File: config.mk
export PLATFORM = asap7
export DESIGN_NAME = time_set_ctrl
export DESIGN_NICKNAME = d
export VERILOG_FILES = /design/src/rtl/time_set_ctrl.sv
export SDC_FILE = /design/constraint.sdc
export NUM_CORES = 1
export LEC_CHECK = 0
export BUFFER_PORTS_ARGS = -buffer_cell BUFx2_ASAP7_75t_R
export CORE_MARGIN = 1
export CORE_UTILIZATION = 52
export CORNER = BC
export DETAILED_ROUTE_END_ITERATION = 10
export GPL_ROUTABILITY_DRIVEN = 0
export PLACE_DENSITY = 0.78
export SLEW_MARGIN = 10
export SYNTH_ARGS = -nofsm -noshare
export SYNTH_HDL_FRONTEND = slang
export SYNTH_SLANG_ARGS = --single-unit
File: constraint.sdc
# times in ps, capacitances in fF
create_clock -name clk -period 207 [get_ports clk]
set_clock_uncertainty 5 [all_clocks]
set_input_delay 31.05 -clock clk [delete_from_list [all_inputs] [get_ports clk]]
set_output_delay 31.05 -clock clk [all_outputs]
set_load 2 [all_outputs]
File: src/rtl/time_set_ctrl.sv
// Edit sequencer for clock/alarm time: IDLE -> SET_HH -> SET_MM -> SET_SS -> COMMIT -> IDLE.
// Every output is a register loaded from next-state values, so a button that is sampled at edge k is visible right after edge k.
module time_set_ctrl #(
  parameter int TIMEOUT_S = 10
) (
  input  logic        clk,
  input  logic        reset,
  input  logic        btn_mode,
  input  logic        btn_up,
  input  logic        btn_down,
  input  logic        target_sel,
  input  logic        tick_1hz,
  input  logic [16:0] cur_time,
  input  logic [16:0] alarm_time,
  output logic [16:0] disp_time,
  output logic [2:0]  blink_mask,
  output logic        editing,
  output logic [16:0] new_time,
  output logic        load_time,
  output logic        load_alarm
);

  localparam int CW = (TIMEOUT_S < 1) ? 1 : $clog2(TIMEOUT_S + 1);
  localparam logic [CW-1:0] TO_CNT = CW'(TIMEOUT_S);

  typedef enum logic [2:0] {
    S_IDLE,
    S_SET_HH,
    S_SET_MM,
    S_SET_SS,
    S_COMMIT
  } state_t;

  state_t        r_state, w_state_nx;
  logic [16:0]   r_edit, w_edit_nx;
  logic          r_tgt, w_tgt_nx;
  logic [CW-1:0] r_idle_cnt;

  logic [16:0] r_disp, r_new;
  logic [2:0]  r_blink;
  logic        r_editing, r_load_time, r_load_alarm;

  logic [16:0] w_src, w_src_clean;
  logic [4:0]  w_hh;
  logic [5:0]  w_mm, w_ss;
  logic        w_any_btn, w_up, w_dn, w_in_set, w_timeout;

  assign w_src = target_sel ? alarm_time : cur_time;
  assign w_src_clean = {(w_src[16:12] > 5'd23) ? 5'd0 : w_src[16:12],
                        (w_src[11:6]  > 6'd59) ? 6'd0 : w_src[11:6],
                        (w_src[5:0]   > 6'd59) ? 6'd0 : w_src[5:0]};

  assign w_hh = r_edit[16:12];
  assign w_mm = r_edit[11:6];
  assign w_ss = r_edit[5:0];

  // mode beats up/down, and up+down together cancel out
  assign w_any_btn = btn_mode | btn_up | btn_down;
  assign w_up      = btn_up & ~btn_down & ~btn_mode;
  assign w_dn      = btn_down & ~btn_up & ~btn_mode;
  assign w_in_set  = (r_state == S_SET_HH) || (r_state == S_SET_MM) || (r_state == S_SET_SS);
  assign w_timeout = w_in_set && (r_idle_cnt == TO_CNT) && !w_any_btn;

  always_ff @(posedge clk or posedge reset) begin
    if (reset) begin
      r_state <= S_IDLE;
      r_edit  <= '0;
      r_tgt   <= 1'b0;
    end else begin
      r_state <= w_state_nx;
      r_edit  <= w_edit_nx;
      r_tgt   <= w_tgt_nx;
    end
  end

  always_comb begin
    w_state_nx = r_state;
    w_edit_nx  = r_edit;
    w_tgt_nx   = r_tgt;
    case (r_state)
      S_IDLE: begin
        if (btn_mode) begin
          w_state_nx = S_SET_HH;
          w_tgt_nx   = target_sel;
          w_edit_nx  = w_src_clean;
        end
      end
      S_SET_HH: begin
        if (btn_mode)       w_state_nx = S_SET_MM;
        else if (w_timeout) w_state_nx = S_IDLE;
        else if (w_up)      w_edit_nx[16:12] = (w_hh == 5'd23) ? 5'd0 : w_hh + 5'd1;
        else if (w_dn)      w_edit_nx[16:12] = (w_hh == 5'd0) ? 5'd23 : w_hh - 5'd1;
      end
      S_SET_MM: begin
        if (btn_mode)       w_state_nx = S_SET_SS;
        else if (w_timeout) w_state_nx = S_IDLE;
        else if (w_up)      w_edit_nx[11:6] = (w_mm == 6'd59) ? 6'd0 : w_mm + 6'd1;
        else if (w_dn)      w_edit_nx[11:6] = (w_mm == 6'd0) ? 6'd59 : w_mm - 6'd1;
      end
      S_SET_SS: begin
        if (btn_mode)       w_state_nx = S_COMMIT;
        else if (w_timeout) w_state_nx = S_IDLE;
        else if (w_up)      w_edit_nx[5:0] = (w_ss == 6'd59) ? 6'd0 : w_ss + 6'd1;
        else if (w_dn)      w_edit_nx[5:0] = (w_ss == 6'd0) ? 6'd59 : w_ss - 6'd1;
      end
      S_COMMIT: w_state_nx = S_IDLE;
      default:  w_state_nx = S_IDLE;
    endcase
  end

  // Inactivity counter saturates at TIMEOUT_S; the abandon happens on the edge after it gets there
  always_ff @(posedge clk or posedge reset) begin
    if (reset) begin
      r_idle_cnt <= '0;
    end else if (!w_in_set || w_any_btn) begin
      r_idle_cnt <= '0;
    end else if (tick_1hz && (r_idle_cnt != TO_CNT)) begin
      r_idle_cnt <= r_idle_cnt + 1'b1;
    end
  end

  always_ff @(posedge clk or posedge reset) begin
    if (reset) begin
      r_disp       <= '0;
      r_new        <= '0;
      r_blink      <= 3'b000;
      r_editing    <= 1'b0;
      r_load_time  <= 1'b0;
      r_load_alarm <= 1'b0;
    end else begin
      r_disp       <= (w_state_nx == S_IDLE) ? w_src : w_edit_nx;
      r_blink      <= {w_state_nx == S_SET_HH, w_state_nx == S_SET_MM, w_state_nx == S_SET_SS};
      r_editing    <= (w_state_nx == S_SET_HH) || (w_state_nx == S_SET_MM) ||
                      (w_state_nx == S_SET_SS);
      r_load_time  <= (w_state_nx == S_COMMIT) && !w_tgt_nx;
      r_load_alarm <= (w_state_nx == S_COMMIT) && w_tgt_nx;
      if (w_state_nx == S_COMMIT) r_new <= w_edit_nx;
    end
  end

  assign disp_time  = r_disp;
  assign blink_mask = r_blink;
  assign editing    = r_editing;
  assign new_time   = r_new;
  assign load_time  = r_load_time;
  assign load_alarm = r_load_alarm;

endmodule

==> impl_metrics.env, run 1 <==
export IMPL_synth_distinct_cells=43
export IMPL_cts_buffers=9
export IMPL_startpoint_type="flip-flop"
export IMPL_fillers=654
export IMPL_drv_cap=0
export IMPL_grt_max_degree=26
export IMPL_async_flop_share_pct=100
export IMPL_crit_chain="NAND2x1 > AND4x1 > AO21x2 > BUFx4f > OR2x2 > OA31x2"
export IMPL_cts_reportedPaths_clkPinSlew_ps=16
export IMPL_seq_area_um2=24.6
export IMPL_dieArea_um2=174
export IMPL_clockRootBuffer="BUFx4"
export IMPL_overflow=0
export IMPL_drc_errors=0
export IMPL_power_internal_mw=1.88
export IMPL_ant_nets=0
export IMPL_cts_max_level=3
export IMPL_num_io_pins=81
export IMPL_cp_required_ps=234
export IMPL_p_leak_nw=43.7
export IMPL_clk_latency_ps=47
export IMPL_clock_sinks=65
export IMPL_synthCells=485
export IMPL_synth_seq_cells=65
export IMPL_dp_cells=733
export IMPL_drive_gt1_share_pct=46.2
export IMPL_yosysSeqAreaShare_pct=37.9
export IMPL_grt_pass1_wl_mm=2.32
export IMPL_dieHeight_um=13.2
export IMPL_cts_tree="built"
export IMPL_syn_area_um2=65.0
export IMPL_crit_fanout=6
export IMPL_hp_class="in -> async"
export IMPL_wire_per_inst_um=1.92
export IMPL_num_antenna_cells=0
export IMPL_hold_viol=0
export IMPL_yosys_warnings=1
export IMPL_powerDensity_nw_per_um2=36700
export IMPL_whs_ps=5.58
export IMPL_ys_dominant_reg_cell="DFFASRHQNx1"
export IMPL_clockPowerShare_pct=12.9
export IMPL_vdd_drop_max_v=0.0180
export IMPL_layout_setup_ws_ps=-0.289
export IMPL_core_area_um2=123
export IMPL_first_pass_iters=4
export IMPL_slowest_stage="DFFASRHQNx1"
export IMPL_period_minus_slack_ps=207
export IMPL_dieWidth_um=13.2
export IMPL_pwr_share_seq_pct=29.5
export IMPL_crit_buf_inv=1
export IMPL_p_sw_share_pct=37.1
export IMPL_area_delta_synth_final_pct=25.3
export IMPL_fmax_mhz=4820
export IMPL_grt_pass1_vias=4856
export IMPL_nets=714
export IMPL_post_dp_hpwl_mm=1.14
export IMPL_fin_cells=759
export IMPL_fin_crit_sh_pct=100
export IMPL_arrival_ps=235
export IMPL_syn_area_per_cell_um2=0.134
export IMPL_rows=41
export IMPL_first_iter_violations=117
export IMPL_via_per_inst=6.93
export IMPL_crit_family="simple AND/OR/NAND/NOR gates"
export IMPL_worstMarginPinSlew_ps=87.7
export IMPL_clockBufferDepth=2
export IMPL_cpPeakStageDelay_ps=63
export IMPL_io_buffers=80
export IMPL_setup_viol=1
export IMPL_cp_end_kind="flip-flop"
export IMPL_vias=5261
export IMPL_multi_input_area_um2=34.8
export IMPL_floorplan_initialDensity_pct=52.8
export IMPL_power_switching_mw=1.11
export IMPL_wl_mm=1.46
export IMPL_path_class="reg -> reg"
export IMPL_relSlewSlack_pct=72.6
export IMPL_grt_use_total_pct=10.3
export IMPL_violations="setup timing"
export IMPL_pwr_share_comb_pct=57.6
export IMPL_rsz0062_at_grt="true"
export IMPL_status="complete, but fails checks"
export IMPL_finalMaxSlewViolations=0
area by class of cell:
cell class,count,share of cell area (%)
multi-input cells,320,42.7
clock inverters,1,0.0894
well taps,82,2.93
clock buffers,14,2.22
tie cells,65,3.49
repair buffers,144,14.7
inverters,68,3.72
flip-flops and latches,65,30.2
registers in the layout (all words and copies together) (netlist names):
register / flops
disp_time: 17
new_time: 17
r_edit: 17
r_idle_cnt: 4
blink_mask: 3
r_state: 3
editing: 1
load_alarm: 1
load_time: 1
r_tgt: 1
layout by cell type, fill, tap and decap left out, types with 3 or more instances in the layout:
| master | n |
|---|---|
| BUFx2 | 83 |
| DFFASRHQNx1 | 65 |
| TIEHIx1 | 65 |
| INVx1 | 64 |
| BUFx3 | 52 |
| AND2x2 | 36 |
| AO21x1 | 34 |
| OR2x2 | 32 |
| OA21x2 | 31 |
| AND3x1 | 19 |
| NOR2x1 | 16 |
| OR3x1 | 15 |
| OA211x2 | 14 |
| AOI21x1 | 13 |
| AND4x1 | 11 |
| NAND2x1 | 11 |
| OAI21x1 | 9 |
| BUFx4 | 9 |
| BUFx6f | 9 |
| OA31x2 | 7 |
| XNOR2x2 | 6 |
| AO22x1 | 6 |
| AND5x1 | 6 |
| OR4x1 | 6 |
| OR5x1 | 5 |
| INVx2 | 4 |
| AO221x1 | 4 |
| AO31x2 | 4 |
| NAND3x1 | 4 |
| OA22x2 | 4 |
| AO32x1 | 4 |
| OR3x2 | 3 |
| NOR3x1 | 3 |
synth_stat cells, types with 9 or more instances:
cell,count,area share [%]
AOI21x1,13,2.3
AO21x1,35,4.7
AND4x1,11,1.7
OR3x1,15,2.0
OAI21x1,9,1.6
NOR2x1,16,2.2
AND3x1,19,2.6
OA21x2,31,4.9
AND2x2,37,5.0
OA211x2,14,2.5
INVx1,66,4.4
DFFASRHQNx1,65,38
OR2x2,32,4.3
BUFx2,16,1.8
NAND2x1,11,1.5
metal layers:
layer | global-route usage [%] | up-vias | wire, um
M2 | 21.9 | 2793 | 478
M3 | 21.8 | 407 | 753
M5 | 4.01 | 0 | 62
M4 | 2.58 | 73 | 162
M7 | 0 | - | 0
M1 | - | 1988 | -
M6 | 0 | 0 | 0
metrics by stage:
| step | cell area (um2) | utilization, % | total power, mW | setup slack (ps) | setup TNS [ps] |
|---|---|---|---|---|---|
| 6_report | 81.5 | 66.2 | 2.99 | -0.289 | -0.289 |
| 5_1_grt | 81.5 | 66.2 | 3.09 | -1.35 | -4.78 |
| 4_1_cts | 80.3 | 65.2 | 2.94 | 1.09 | 0 |
| 3_5_place_dp | 78.4 | 63.6 | 2.56 | 4.41 | 0 |
| 3_3_place_gp | 78.4 | 63.6 | 2.54 | 6.74 | 0 |
| 2_1_floorplan | 67.8 | - | 2.19 | 5.31 | 0 |
worst register-to-register path, delay by kind of cell, from the launching register on:
family | cells | stage delay [ps]
AND/OR/NAND/NOR | 3 | 69
AO/OA/AOI/OAI | 2 | 40
flip-flops | 1 | 63
buffers and inverters | 1 | 17
repair_timing:
| item | 4_1_cts | 5_1_grt |
|---|---|---|
| setup buffers | 0 | 8 |
| endpoints found under the hold margin | 23 | 1 |
| setup endpoints to repair | 0 | 9 |
| hold buffers | 1 | 1 |
| gates resized for setup | 0 | 7 |
path summary, 6_finish.rpt:
kind                              startpoint            to  slack, ps  cells past startpoint
worst max-delay path              r_state[1]  disp_time[3]       -0.3                      6
worst min-delay path                   reset    r_edit[14]          6                      3
worst max register to register    r_state[1]  disp_time[3]       -0.3                      6
worst min register to register  new_time[16]  new_time[16]         44                      2
max in group asynchronous              reset  disp_time[1]        128                      4
min in group clk                 cur_time[1]  disp_time[1]          6                      3
power groups by stage:
stage | clock network (mW) | registers, mW | logic [mW]
after floorplan | 0 | 0.850 | 1.34
after global placement | 0 | 0.892 | 1.64
after detailed placement | 0 | 0.894 | 1.66
after CTS | 0.387 | 0.883 | 1.67
after global routing | 0.403 | 0.893 | 1.79
final | 0.386 | 0.882 | 1.72
cell families after synthesis:
group | Yosys count | synth area share (%)
XOR/XNOR | 7 | 1.73
AND/OR/NAND/NOR | 173 | 25.4
flip-flops | 65 | 37.9
AO/OA/AOI/OAI | 140 | 26.0
other | 1 | 0.0672
buffers and inverters | 99 | 8.97
No activity file was read; power rests on OpenSTA's default activity.
==> run 2: changes to the inputs <==
- CORE_ASPECT_RATIO: default -> 0.75
==> impl_metrics.env, run 2 (same netlist as run 1, synthesis figures left out) <==
export IMPL_p_leak_nw=43.7
export IMPL_powerDensity_nw_per_um2=37100
export IMPL_cts_reportedPaths_clkPinSlew_ps=16
export IMPL_utilization_pct=66.5
export IMPL_crit_fanout=13
export IMPL_wl_mm=1.47
export IMPL_grt_pass1_vias=4904
export IMPL_io_buffers=80
export IMPL_first_pass_iters=4
export IMPL_drc_errors=0
export IMPL_tns_ps=0
export IMPL_cp_required_ps=235
export IMPL_via_per_inst=7.17
export IMPL_area_delta_synth_final_pct=24.2
export IMPL_relSlewSlack_pct=72.5
export IMPL_whs_ps=4.32
export IMPL_period_minus_slack_ps=205
export IMPL_cts_buffers=9
export IMPL_seq_area_um2=24.6
export IMPL_path_class="reg -> reg"
export IMPL_dp_cells=712
export IMPL_fillers=629
export IMPL_cts_tree="built"
export IMPL_first_iter_violations=139
export IMPL_hp_class="in -> async"
export IMPL_wire_per_inst_um=1.98
export IMPL_layout_common_cells="82 x BUFx2, 65 x INVx1, 65 x DFFASRHQNx1, 65 x TIEHIx1, 50 x BUFx3"
export IMPL_core_area_um2=121
export IMPL_setup_viol=0
export IMPL_drv_cap=0
export IMPL_fin_crit_sh_pct=99.1
export IMPL_multi_input_area_um2=34.6
export IMPL_post_dp_hpwl_mm=1.13
export IMPL_clk_latency_ps=47
export IMPL_post_place_ws_ps=-3.93
export IMPL_vias=5332
export IMPL_clockBufferDepth=2
export IMPL_fin_cells=744
export IMPL_layout_setup_ws_ps=1.90
export IMPL_status="finished clean"
export IMPL_power_mw=3.00
export IMPL_cts_max_level=3
export IMPL_dieArea_um2=174
export IMPL_startpoint_type="flip-flop"
export IMPL_floorplan_initialDensity_pct=53.6
export IMPL_clockRootBuffer="BUFx4"
export IMPL_fmax_mhz=4880
export IMPL_fin_area_um2=80.8
export IMPL_ant_nets=0
export IMPL_grt_pass1_wl_mm=2.36
export IMPL_arrival_ps=233
export IMPL_rsz0062_at_grt="true"
export IMPL_grt_max_degree=33
export IMPL_num_antenna_cells=0
export IMPL_hold_viol=0
export IMPL_layout_commonest_cell="BUFx2"
export IMPL_clock_sinks=65
export IMPL_worstMarginPinSlew_ps=88.0
export IMPL_finalMaxSlewViolations=0
export IMPL_dieWidth_um=14.9
export IMPL_dieHeight_um=11.7
export IMPL_overflow=0
export IMPL_rows=35
export IMPL_cp_end_kind="flip-flop"
export IMPL_num_io_pins=81
export IMPL_nets=712
export IMPL_post_dp_cell_area_um2=77.2
export IMPL_vdd_drop_max_v=0.00839
export IMPL_grt_use_total_pct=10.5
export IMPL_drive_gt1_share_pct=46.0
[run 2: layout make-up]
cell class | count | share of cell area, %
clock buffers | 13 | 2.22
clock inverters | 1 | 0.0902
inverters | 68 | 3.74
multi-input cells | 320 | 42.8
flip-flops and latches | 65 | 30.5
well taps | 70 | 2.53
tie cells | 65 | 3.52
repair buffers | 142 | 14.6
[run 2: final timing paths]
kind	from	to	slack, ps	depth (start not counted)
hold reg to reg	new_time[16]	new_time[16]	45	2
max in group asynchronous	reset	r_state[1]	133	4
setup / recovery	r_state[0]	disp_time[9]	2	6
setup reg to reg	r_state[0]	disp_time[9]	2	6
min in group clk	cur_time[7]	r_edit[7]	6	3
hold / removal	reset	disp_time[10]	4	3
[run 2: per-layer routing]
metal  routed length (um)  GRT usage, %  vias to the layer above
M7                      0             0                        -
M3                    730          21.2                      404
M2                    519          24.3                     2872
M4                    165          2.79                       73
M1                      -             -                     1983
M5                     56          2.88                        0
M6                      0             0                        0
[run 2: worst max-delay path: stages, from the launching register on]
cell	delay (ps)
DFFASRHQNx1	61
NAND2x1	22
AND4x1	30
AO21x1	17
BUFx6f	17
AO221x1	18
OA22x2	16
[run 2: timing repair]
| item | in CTS | in global routing |
|---|---|---|
| setup buffers | 8 | 8 |
| hold buffers | 1 | 1 |
| setup endpoints to repair | 16 | 16 |
| cloned | 0 | 0 |
| hold endpoints to repair | 21 | 1 |
| resized for setup | 1 | 2 |
| pin swaps | 4 | 5 |
[run 2: power by group]
group / leakage, nW / switching [mW] / internal, mW
logic: 34.7 / 0.800 / 0.911
clock network: 1.57 / 0.167 / 0.224
registers: 7.38 / 0.144 / 0.752
total: 43.7 / 1.11 / 1.89
